===== src/rtl/alu_arbiter.sv =====
// Round-robin arbiter sharing one ALU between two requesters.
// Operands are latched at grant; the ALU runs one cycle and then the result is returned.
module alu_arbiter #(
  parameter int W    = 8,
  parameter int CMDW = 4
) (
  input  logic            clk,
  input  logic            reset,
  input  logic            req0_valid,
  output logic            req0_ready,
  input  logic [CMDW-1:0] req0_cmd,
  input  logic [W-1:0]    req0_a,
  input  logic [W-1:0]    req0_b,
  input  logic            req0_sc,
  input  logic            req1_valid,
  output logic            req1_ready,
  input  logic [CMDW-1:0] req1_cmd,
  input  logic [W-1:0]    req1_a,
  input  logic [W-1:0]    req1_b,
  input  logic            req1_sc,
  output logic            rsp0_valid,
  input  logic            rsp0_ready,
  output logic [W-1:0]    rsp0_rslt,
  output logic            rsp0_sc,
  output logic            rsp1_valid,
  input  logic            rsp1_ready,
  output logic [W-1:0]    rsp1_rslt,
  output logic            rsp1_sc,
  output logic [CMDW-1:0] alu_cmd,
  output logic [W-1:0]    alu_inA,
  output logic [W-1:0]    alu_inB,
  output logic            alu_sc_i,
  input  logic [W-1:0]    alu_rslt,
  input  logic            alu_sc_o,
  output logic            busy,
  output logic            last_grant
);

  typedef enum logic [1:0] {IDLE, EXEC, RESP} state_t;

  state_t          state_q, state_d;
  logic            rr_q, rr_d;
  logic            gid_q, gid_d;
  logic            last_q, last_d;
  logic [CMDW-1:0] cmd_q, cmd_d;
  logic [W-1:0]    a_q, a_d;
  logic [W-1:0]    b_q, b_d;
  logic            sc_q, sc_d;
  logic [W-1:0]    rslt0_q, rslt0_d;
  logic [W-1:0]    rslt1_q, rslt1_d;
  logic            sco0_q, sco0_d;
  logic            sco1_q, sco1_d;
  logic            rv0_q, rv0_d;
  logic            rv1_q, rv1_d;
  logic            g0, g1;

  always_comb begin
    g0      = 1'b0;
    g1      = 1'b0;
    state_d = state_q;
    rr_d    = rr_q;
    gid_d   = gid_q;
    last_d  = last_q;
    cmd_d   = cmd_q;
    a_d     = a_q;
    b_d     = b_q;
    sc_d    = sc_q;
    rslt0_d = rslt0_q;
    rslt1_d = rslt1_q;
    sco0_d  = sco0_q;
    sco1_d  = sco1_q;
    rv0_d   = rv0_q;
    rv1_d   = rv1_q;
    unique case (state_q)
      IDLE: begin
        // rr_q picks the winner only under contention
        g0 = req0_valid && (!req1_valid || !rr_q);
        g1 = req1_valid && (!req0_valid || rr_q);
        if (g0 || g1) begin
          gid_d   = g1;
          last_d  = g1;
          rr_d    = ~g1;
          cmd_d   = g1 ? req1_cmd : req0_cmd;
          a_d     = g1 ? req1_a : req0_a;
          b_d     = g1 ? req1_b : req0_b;
          sc_d    = g1 ? req1_sc : req0_sc;
          state_d = EXEC;
        end
      end
      EXEC: begin
        if (gid_q) begin
          rslt1_d = alu_rslt;
          sco1_d  = alu_sc_o;
          rv1_d   = 1'b1;
        end else begin
          rslt0_d = alu_rslt;
          sco0_d  = alu_sc_o;
          rv0_d   = 1'b1;
        end
        state_d = RESP;
      end
      RESP: begin
        if ((rv0_q && rsp0_ready) || (rv1_q && rsp1_ready)) begin
          rv0_d   = 1'b0;
          rv1_d   = 1'b0;
          state_d = IDLE;
        end
      end
      default: state_d = IDLE;
    endcase
  end

  always_ff @(posedge clk) begin
    if (reset) begin
      state_q <= IDLE;
      rr_q    <= 1'b0;
      gid_q   <= 1'b0;
      last_q  <= 1'b0;
      cmd_q   <= '0;
      a_q     <= '0;
      b_q     <= '0;
      sc_q    <= 1'b0;
      rslt0_q <= '0;
      rslt1_q <= '0;
      sco0_q  <= 1'b0;
      sco1_q  <= 1'b0;
      rv0_q   <= 1'b0;
      rv1_q   <= 1'b0;
    end else begin
      state_q <= state_d;
      rr_q    <= rr_d;
      gid_q   <= gid_d;
      last_q  <= last_d;
      cmd_q   <= cmd_d;
      a_q     <= a_d;
      b_q     <= b_d;
      sc_q    <= sc_d;
      rslt0_q <= rslt0_d;
      rslt1_q <= rslt1_d;
      sco0_q  <= sco0_d;
      sco1_q  <= sco1_d;
      rv0_q   <= rv0_d;
      rv1_q   <= rv1_d;
    end
  end

  assign req0_ready = g0;
  assign req1_ready = g1;
  assign rsp0_valid = rv0_q;
  assign rsp1_valid = rv1_q;
  assign rsp0_rslt  = rslt0_q;
  assign rsp1_rslt  = rslt1_q;
  assign rsp0_sc    = sco0_q;
  assign rsp1_sc    = sco1_q;
  assign alu_cmd    = cmd_q;
  assign alu_inA    = a_q;
  assign alu_inB    = b_q;
  assign alu_sc_i   = sc_q;
  assign busy       = (state_q != IDLE);
  assign last_grant = last_q;

endmodule


===== config.mk =====
export PLATFORM = asap7
export DESIGN_NAME = alu_arbiter
export DESIGN_NICKNAME = d
export VERILOG_FILES = /design/src/rtl/alu_arbiter.sv
export SDC_FILE = /design/constraint.sdc
export NUM_CORES = 1
export LEC_CHECK = 0
export ABC_AREA = 1
export BUFFER_PORTS_ARGS = -buffer_cell BUFx2_ASAP7_75t_R
export CAP_MARGIN = 40
export CORE_ASPECT_RATIO = 0.5
export CORE_MARGIN = 2
export CORE_UTILIZATION = 45
export CORNER = WC
export CTS_CLUSTER_SIZE = 28
export DETAILED_ROUTE_END_ITERATION = 10
export HOLD_SLACK_MARGIN = 2.0
export PLACE_DENSITY_LB_ADDON = 0.15
export SYNTH_ARGS = -nofsm -noshare
export SYNTH_HDL_FRONTEND = slang
export SYNTH_SLANG_ARGS = --single-unit

===== constraint.sdc =====
# times in ps, capacitances in fF
create_clock -name clk -period 540 [get_ports clk]
set_input_delay 135 -clock clk [delete_from_list [all_inputs] [get_ports clk]]
set_output_delay 135 -clock clk [all_outputs]
set_load 1 [all_outputs]

[Yosys cells after proc, flatten, opt, wreduce, memory -nomap -nowiden]
Cells that the tools add are included.
Widths: inputs -> output; s select.
Storage, ports and cells
  bits of input ports: 57
  bits in registers: 45
Operators by class
  multiplexer cells: 14
  reductions and logical operators: 20
  equality and inequality tests: 6
  bitwise gates (word level): 2
Operator list (count)
  $mux 8: 2
  $ne 2x2->1 const B: 4
  $reduce_and 2->1: 4
  $mux 1: 6
  $pmux 2 s3: 1
  $reduce_and 3->1: 2
  $logic_and 1x1->1: 4
  $logic_or 1x1->1: 4
  $mux 2: 2
  $mux 4: 1
  $pmux 1 s2: 2
  $reduce_bool 2->1: 2
  $logic_not 1->1: 3
  $eq 2x1->1 const B: 1
  $eq 2x2->1 const B: 1
  $logic_not 2->1: 1
  $not 1->1: 2

[Longest topological paths before layout]
Gate-level depths: netlist (run 1).
  depth after elaboration: 6
  depth in mapped cells: 7
  mapped depth without buffers: 5

[Worst setup path after synthesis (run 1)]
OpenSTA, ideal clock, no wires.
  kind: in2out
  from: in req0_valid
  to: out req1_ready
  stages on the path: 6
  data arrival time: 314.8 ps
  data required time: 405.0 ps
  setup slack: 90.2 ps
  cell sequence: BUFx6f NAND2x2 NAND2x2 INVx5 NAND2x1 INVx1
On the way
  cells in the longest elaborated chain, start to end: 4
Ends and longest elaborated chain
  start: declaration: RTL line 9  | input logic req0_valid,
  $logic_not 1->1: RTL line 78  | g1 = req1_valid && (!req0_valid || rr_q);
  $logic_or 1x1->1: RTL line 78
  $logic_and 1x1->1: RTL line 78
  $mux 1: RTL line 74  | unique case (state_q)
  end: declaration: RTL line 16  | output logic req1_ready,
No other way between the ends.

[Worst setup path in the final report (run 1)]
  from: reg state_q[1]
  to: out req1_ready
On the way
  cells in the longest elaborated chain, start to end: 2
Ends and longest elaborated chain
  start: declaration: RTL line 41  | state_t state_q, state_d;
  start signal: assignment: RTL line 130  | state_q <= state_d;
  $logic_not 2->1: RTL line 74
  $mux 1: RTL line 74
No other way between the ends.

==> results of run 1 <==
## power groups by stage
stage          Combinational (W)   Clock, W  Sequential [W]
5_1_grt                0.0000662  0.0000725       0.0000922
3_3_place_gp           0.0000621          0       0.0000951
4_1_cts                0.0000630  0.0000700       0.0000919
6_report               0.0000621  0.0000694       0.0000919
2_1_floorplan          0.0000464          0       0.0000949
3_5_place_dp           0.0000628          0       0.0000952
## timing repair
| action | CTS | global route |
|---|---|---|
| endpoints found under the setup margin | 0 | 1 |
| setup buffers | 0 | 1 |
| hold buffers | 0 | 0 |
## cell type report
| class | instances | area [um^2] | share of cell area |
|---|---|---|---|
| tap | 44 | 1.283 | 0.02847 |
| clock buffer | 8 | 1.458 | 0.03235 |
| inverter | 76 | 3.441 | 0.07635 |
| multi-input combinational | 150 | 17.80 | 0.3950 |
| sequential | 45 | 13.12 | 0.2912 |
| timing repair buffer | 109 | 7.961 | 0.1766 |
## routing by layer
layer  part of all wire  vias up
M2                 0.36     1268
M3                 0.44      142
M6                    0        2
M1                    -     1090
M7               0.0038        -
M4                 0.13       60
M5                0.071        2
## state kept, by name (all words and copies together), names as in the netlist
signal and cells:
rr_q 1, state_q 2, alu_sc_i 1, rsp1_rslt 8
alu_inA 8, alu_inB 8, rsp1_sc 1, rsp0_rslt 8
rsp0_valid 1, rsp1_valid 1, alu_cmd 4, rsp0_sc 1
last_grant 1
## critical path: stages, from the launching register on
cell and delay [ps]:
DFFHQNx1 113, NAND2x2 36, NOR2x2 44, NAND2x1 41
INVx1 18, BUFx2 32
## through the flow
stage               hold WS, ps  cells  utilization
global placement          97.95    423       0.5825
detailed placement        98.81    423       0.5825
global route              77.27    432       0.6030
CTS                       80.18    431       0.6020
floorplan                 101.2    286            -
finish                    80.84    432       0.6030
## how the worst max path moves through the flow
stage,end,slack (ps),from,cells after the start
global placement,req1_ready,14,req0_valid,7
detailed placement,req1_ready,7,req0_valid,7
finish,req1_ready,35,state_q[1]$_SDFFE_PP0P_,5
CTS,req1_ready,6,req0_valid,7
global route,req1_ready,18,state_q[1]$_SDFFE_PP0P_,5
floorplan,req1_ready,90,req0_valid,6
## cells in the final DEF, fill, tap and decap left out, drive strengths merged
master,netlist,layout
AOI22,1,1
AOI211,25,25
NAND2,30,30
AND2,1,1
OA21,1,1
DFFHQN,45,45
OAI21,23,23
NOR2,23,23
INV,76,76
AOI21,46,46
BUF,15,117
## cell families after synthesis
kind of cell	after synthesis	synth area share
compound gates	96	0.3511
buf+inv	91	0.1430
simple gates	54	0.1422
flops	45	0.3636
==> results.json, run 1 <==
{
  "status": "finished, final reports clean",
  "htreeDepth": 2,
  "vias_per_cell": 5.935,
  "core_region_area_um2": 74.74,
  "fin_tns_setup_ps": 0,
  "fmax_ghz": 1.980,
  "ys_seq_area_frac": 0.3636,
  "grt_util_all_layers": 0.05670,
  "comb_power_share": 0.278,
  "worstHoldStart": "req0_a[1]",
  "top_level_ports": 102,
  "maxCapViolations": 0,
  "drt_wl_total_um": 800,
  "hpwl_um": 662.3,
  "hold-path-endpoint": "alu_inA[1]$_SDFFE_PP0P_",
  "post_cts_resized": 0,
  "fin_crit_sh": 0.9354,
  "clock_skew_ps": 5.161,
  "ant_nets": 0,
  "synth_top_area_cell": "DFFHQNx1",
  "hp-class": "primary input to flip-flop",
  "min_path_cells": 3,
  "dr_wl_m4_um": 105,
  "hold_violations": 0,
  "cts_tree": "done",
  "r2r_slack_ps": 114,
  "route.m3.wl_um": 348,
  "synth_cell_types": 19,
  "rsz0062_at_grt": "no",
  "ys_ff_latch": 45,
  "layout_setup_ws_ps": 34.91,
  "syn-num-nets": 343,
  "drive_gt1_frac": 0.3351,
  "drc": 0,
  "grt_pass1_vias": 2595,
  "num_antenna_cells": 0,
  "grt_max_degree": 30,
  "worstReg2RegStart": "state_q[1]$_SDFFE_PP0P_",
  "drv_slew": 0,
  "maxSlewHeadroom": 0.2022,
  "drtPass1Iterations": 4,
  "critPathKind": "flip-flop to primary output",
  "swShare": 0.2956,
  "cts_buffers": 5,
  "p_clk_frac": 0.311,
  "grt_util_m3": 0.1041,
  "cts_root_buf": "BUFx4",
  "n_fill_cell": 413,
  "grt.busiest_layer": "M3",
  "yosys-top-cells-area": "DFFHQNx1 (36%), AOI21x1 (15%), AOI211x1 (12%), INVx1 (8.7%), OAI21x1 (7.4%)",
  "synth_area_um2": 36.09,
  "p_per_area_mw_per_mm2": 4957,
  "nets": 444,
  "drt_iter0_drc": 26,
  "fp.dieArea_um2": 172.2,
  "num_vias": 2564,
  "required_ps": 405,
  "synth_most_common_cell": "INVx1",
  "r2r_end": "alu_inA[3]$_SDFFE_PP0P_",
  "p_leak_nw": 489.3,
  "setup_viol": 0,
  "cp_max_fo": 9,
  "grt_pass1_wl_mm": 1.268,
  "dp_slack_ps": 6.964,
  "postLayoutCellArea_um2": 45.07,
  "gp_congestion": 0.5521,
  "layout_min_cycle_time_ps": 505.1,
  "async_flop_share": 0,
  "die_h_um": 10.33,
  "synth-main-ff-cell": "DFFHQNx1",
  "clock_sinks": 45,
  "rr_worst_depth": 6,
  "power_frac_seq": 0.411,
  "syn_area_per_cell_um2": 0.1262,
  "clk_pin_slew_ps": 40,
  "grt_overflow_total": 0,
  "area_delta_synth_final_pct": 24.89,
  "intPower_w": 0.0001569,
  "clk_latency_ps": 83,
  "yosys_warnings": 1,
  "dieWidth_um": 16.66,
  "postSynthCellCount": 286,
  "worstPathArrival_ps": 370,
  "m2_length_um": 284,
  "synthTopCellsByCount": "INVx1 (72), AOI21x1 (46), DFFHQNx1 (45)",
  "grtUsagem2": 0.1040,
  "rows": 22,
  "clockBufferDepth": 2,
  "tightest_slew_ps": 255.3,
  "placed_cell_area_um2": 43.54,
  "p_total_w": 0.0002234,
  "synth_top_area_frac": 0.3636,
  "p_switching_w": 0.00006602,
  "ir_drop_mv": 2.571,
  "grtUsagem4": 0.04537,
  "io_buffers": 101,
  "crit_path_end_kind": "primary output",
  "start_kind": "flip-flop",
  "start_util": 0.4828,
  "routedWlPerCell_um": 1.852
}
Power figures use the tool's default switching activity.
==> run 2: changes to the inputs <==
clock period = 530 ps   (was 540 ps; I/O delays follow)
==> results.json, run 2 (synthesis gave the netlist of run 1 again) <==
{
  "die_h_um": 10.33,
  "p_switching_w": 0.00006757,
  "fin_crit_sh": 0.9445,
  "ant_nets": 0,
  "comb_power_share": 0.306,
  "rsz0062_at_grt": "no",
  "critPathKind": "flip-flop to primary output",
  "vias_per_cell": 5.970,
  "clock_sinks": 45,
  "hp-class": "primary input to flip-flop",
  "path_cells": "NAND2x2 > NOR2x2 > NAND2x1 > INVx1 > BUFx2",
  "start_util": 0.4828,
  "layout_min_cycle_time_ps": 500.6,
  "dieWidth_um": 16.66,
  "io_buffers": 101,
  "hpwl_um": 655.8,
  "fin_cells": 433,
  "hold-path-endpoint": "alu_cmd[1]$_SDFFE_PP0P_",
  "critPathMaxStageDelay_ps": 113,
  "maxSlewHeadroom": 0.2135,
  "final_common_cell": "BUFx2",
  "drt_iter0_drc": 29,
  "hold_violations": 0,
  "m2_length_um": 296,
  "drt_wl_total_um": 805,
  "cts_tree": "done",
  "power_frac_seq": 0.453,
  "setup_viol": 0,
  "critPathSlowestCell": "DFFHQNx1",
  "route.m3.wl_um": 345,
  "ir_drop_mv": 2.059,
  "min_path_cells": 3,
  "grt_max_degree": 30,
  "post_cts_resized": 0,
  "area_delta_synth_final_pct": 23.63,
  "drv_slew": 0,
  "clockBufferDepth": 2,
  "drive_gt1_frac": 0.3368,
  "status": "finished, final reports clean",
  "p_per_area_mw_per_mm2": 4636,
  "grt_overflow_total": 0,
  "nets": 445,
  "num_vias": 2585,
  "top_level_ports": 102,
  "tightest_slew_ps": 251.7,
  "maxCapViolations": 0,
  "r2r_slack_ps": 116,
  "rr_worst_depth": 6,
  "drc": 0,
  "required_ps": 398,
  "num_antenna_cells": 0,
  "ctsHoldBuffers": 0,
  "layout_common_cells": "BUFx2 (109), INVx1 (72), AOI21x1 (46)",
  "start_kind": "flip-flop",
  "intPower_w": 0.0001388,
  "drtPass1Iterations": 3,
  "dr_wl_m4_um": 105,
  "swShare": 0.3267,
  "cp_max_fo": 9,
  "rows": 22,
  "fmax_ghz": 1.998,
  "p_total_w": 0.0002068,
  "crit_path_end_kind": "primary output",
  "p_leak_nw": 477.4,
  "clock_skew_ps": 5.495,
  "gp_congestion": 0.5572,
  "cts_buffers": 5,
  "dpl.cell_count": 423,
  "worstPathArrival_ps": 368,
  "routedWlPerCell_um": 1.859,
  "grt_pass1_vias": 2584,
  "worstHoldStart": "req0_cmd[1]",
  "fp.dieArea_um2": 172.2,
  "fin_tns_setup_ps": 0,
  "cts_root_buf": "BUFx4",
  "clk_latency_ps": 84,
  "worstReg2RegStart": "state_q[1]$_SDFFE_PP0P_",
  "clk_pin_slew_ps": 41,
  "grt_util_all_layers": 0.05836,
  "core_region_area_um2": 74.74,
  "r2r_end": "alu_cmd[2]$_SDFFE_PP0P_",
  "p_clk_frac": 0.241,
  "htreeDepth": 2,
  "grt_pass1_wl_mm": 1.295
}
## run 2: cell count changes in the layout (fill, tap and decap cells not counted)
cell    delta
BUFx10     +1
BUFx24     -2
BUFx4f     +1
INVx5      +1
## run 2: area by class of cell
cell class / instances / area, um^2
fillers: 409 / 30.12
inverters: 76 / 3.441
clock inverters: 1 / 0.1021
flip-flops and latches: 45 / 13.12
multi-input cells: 150 / 17.80
clock buffers: 7 / 0.8311
repair buffers: 110 / 8.034
well taps: 44 / 1.283
## run 2: critical path, delay by kind of cell (launching register included)
family | cells | cell delay [ps]
buffers and inverters | 2 | 49
DFF | 1 | 113
and+or+nand+nor | 3 | 119
## run 2: worst max path at each step
stage / startpoint / end / slack [ps] / depth (start not counted)
floorplan: req0_valid / req1_ready / 85 / 6
global placement: req0_valid / req1_ready / 9 / 7
detailed placement: req0_valid / req1_ready / 6 / 7
CTS: req0_valid / req1_ready / 5 / 7
global route: state_q[1]$_SDFFE_PP0P_ / req1_ready / 11 / 5
finish: state_q[1]$_SDFFE_PP0P_ / req1_ready / 29 / 5
## run 2: per-layer routing
layer / up-vias / global-route usage / part of all wire
M3: 155 / 0.1060 / 0.43
M4: 66 / 0.04266 / 0.13
M1: 1092 / - / -
M2: 1272 / 0.1123 / 0.37
M6: 0 / 0 / 0
M5: 0 / 0.02615 / 0.072
M7: - / 0 / 0
## run 2: power by group through the flow
| stage | clock (W) | combinational (W) | sequential [W] |
|---|---|---|---|
| after global routing | 0.0000533 | 0.0000677 | 0.0000940 |
| after detailed placement | 0 | 0.0000638 | 0.0000970 |
| after floorplan | 0 | 0.0000473 | 0.0000966 |
| after CTS | 0.0000509 | 0.0000641 | 0.0000937 |
| after global placement | 0 | 0.0000632 | 0.0000969 |
| final | 0.0000499 | 0.0000633 | 0.0000936 |
## run 2: what timing repair did
item,in CTS,in global routing
endpoints found under the hold margin,0,0
setup buffers,0,2
setup endpoints to repair,0,1
## run 2: metrics by stage
| stage | util | area, um^2 | hold WS [ps] | worst slack [ps] |
|---|---|---|---|---|
| after floorplan | - | 36.09 | 101.2 | 85.15 |
| after global placement | 0.5825 | 43.54 | 98.38 | 8.757 |
| after detailed placement | 0.5825 | 43.54 | 99.87 | 6.152 |
| after CTS | 0.5950 | 44.47 | 77.30 | 5.395 |
| after global routing | 0.5970 | 44.61 | 76.05 | 10.82 |
| final | 0.5970 | 44.61 | 78.72 | 29.44 |
==> run 3: changes to the inputs <==
CORE_MARGIN = 3   (was 2)
==> results.json, run 3 (synthesis gave the netlist of run 1 again) <==
{
  "critPathKind": "flip-flop to primary output",
  "postCtsSetupRepairBufs": 0,
  "tightest_slew_ps": 254.8,
  "fp.dieArea_um2": 230.2,
  "grt_util_all_layers": 0.04849,
  "drc": 0,
  "dieWidth_um": 18.66,
  "hp-class": "primary input to flip-flop",
  "layout_min_cycle_time_ps": 498.8,
  "cts_tree": "done",
  "area_delta_synth_final_pct": 23.11,
  "core_region_area_um2": 75.06,
  "required_ps": 398,
  "num_antenna_cells": 0,
  "p_per_area_mw_per_mm2": 4510,
  "clock_sinks": 45,
  "hold_violations": 0,
  "status": "finished, final reports clean",
  "grt_pass1_vias": 2715,
  "start_kind": "flip-flop",
  "worstPathArrival_ps": 366,
  "multi_input_area_um2": 17.80,
  "layout_common_cells": "BUFx2 (111), INVx1 (72), AOI21x1 (46)",
  "grt_pass1_wl_mm": 1.398,
  "crit_path_end_kind": "primary output",
  "ctsHoldBuffers": 0,
  "maxCapViolations": 0,
  "cts_root_buf": "BUFx4",
  "routedWlPerCell_um": 2.125,
  "clock_skew_ps": 5.769,
  "hpwl_um": 776.6,
  "final_common_cell": "BUFx2",
  "num_vias": 2651,
  "fin_crit_sh": 0.9411,
  "clockBufferDepth": 2,
  "clk_latency_ps": 83,
  "n_fill_cell": 437,
  "drv_slew": 0,
  "drt_iter0_drc": 27,
  "maxSlewHeadroom": 0.2037,
  "htreeDepth": 2,
  "gp_congestion": 0.5124,
  "fin_cells": 433,
  "start_util": 0.4808,
  "setup_viol": 0,
  "p_leak_nw": 473.1,
  "grt_max_degree": 30,
  "ant_nets": 0,
  "regArea_um2": 13.12,
  "post_cts_resized": 0,
  "cp_max_fo": 8,
  "nets": 445,
  "io_buffers": 101,
  "grt_overflow_total": 0,
  "top_level_ports": 102,
  "die_h_um": 12.33,
  "cts_buffers": 5,
  "vias_per_cell": 6.122,
  "drtPass1Iterations": 4,
  "dpl.cell_count": 425,
  "ir_drop_mv": 1.676,
  "rows": 22,
  "drt_wl_total_um": 920,
  "drive_gt1_frac": 0.3368,
  "rsz0062_at_grt": "no",
  "clk_pin_slew_ps": 41,
  "fmax_ghz": 2.005,
  "fin_tns_setup_ps": 0
}
## run 3: stage by stage
step	hold slack [ps]	utilization	setup WS, ps	cell area (um^2)	power, W
after detailed placement	99.90	0.5818	51.04	43.67	0.0001621
after floorplan	101.2	-	85.15	36.09	0.0001439
after global routing	74.63	0.5919	16.36	44.43	0.0002087
after global placement	99.22	0.5818	55.51	43.67	0.0001612
after CTS	77.06	0.5919	26.06	44.43	0.0002027
final	78.30	0.5919	31.20	44.43	0.0002003
## run 3: per-layer routing
metal,wire [um],part of all wire,GRT usage
M2,294,0.32,0.07813
M3,365,0.40,0.08477
M4,140,0.15,0.04445
M5,120,0.13,0.03550
M6,0,0,0
M7,0,0,0
## run 3: worst max-delay path: stages, from the launching register on
cell,delay (ps)
DFFHQNx1,96
NAND2x2,55
NAND2x2,48
NAND2x1,37
INVx2,15
BUFx2,31
## run 3: cell type report
type | count | share of cell area
multi-input combinational | 150 | 0.4007
sequential | 45 | 0.2954
timing repair buffer | 110 | 0.1805
inverter | 76 | 0.07745
tap | 44 | 0.02888
clock buffer | 6 | 0.01313
clock inverter | 2 | 0.003938
## run 3: worst paths after layout
kind,from,end,slack [ps],depth (start not counted)
worst min register to register,rsp1_rslt[4]$_SDFFE_PP0P_,rsp1_rslt[4]$_SDFFE_PP0P_,100,3
worst min-delay path,req0_a[2],alu_inA[2]$_SDFFE_PP0P_,78,3
worst max register to register,state_q[1]$_SDFFE_PP0P_,alu_inB[1]$_SDFFE_PP0P_,156,5
worst max-delay path,rr_q$_SDFFE_PP0P_,req0_ready,31,5
## run 3: power breakdown
group	total (W)	switching [W]	leakage [nW]	internal, W
Combinational	0.0000639	0.0000386	339	0.0000250
Sequential	0.0000936	0.00000276	122	0.0000907
Clock	0.0000428	0.0000264	12.0	0.0000164
Total	0.000200	0.0000677	473	0.000132
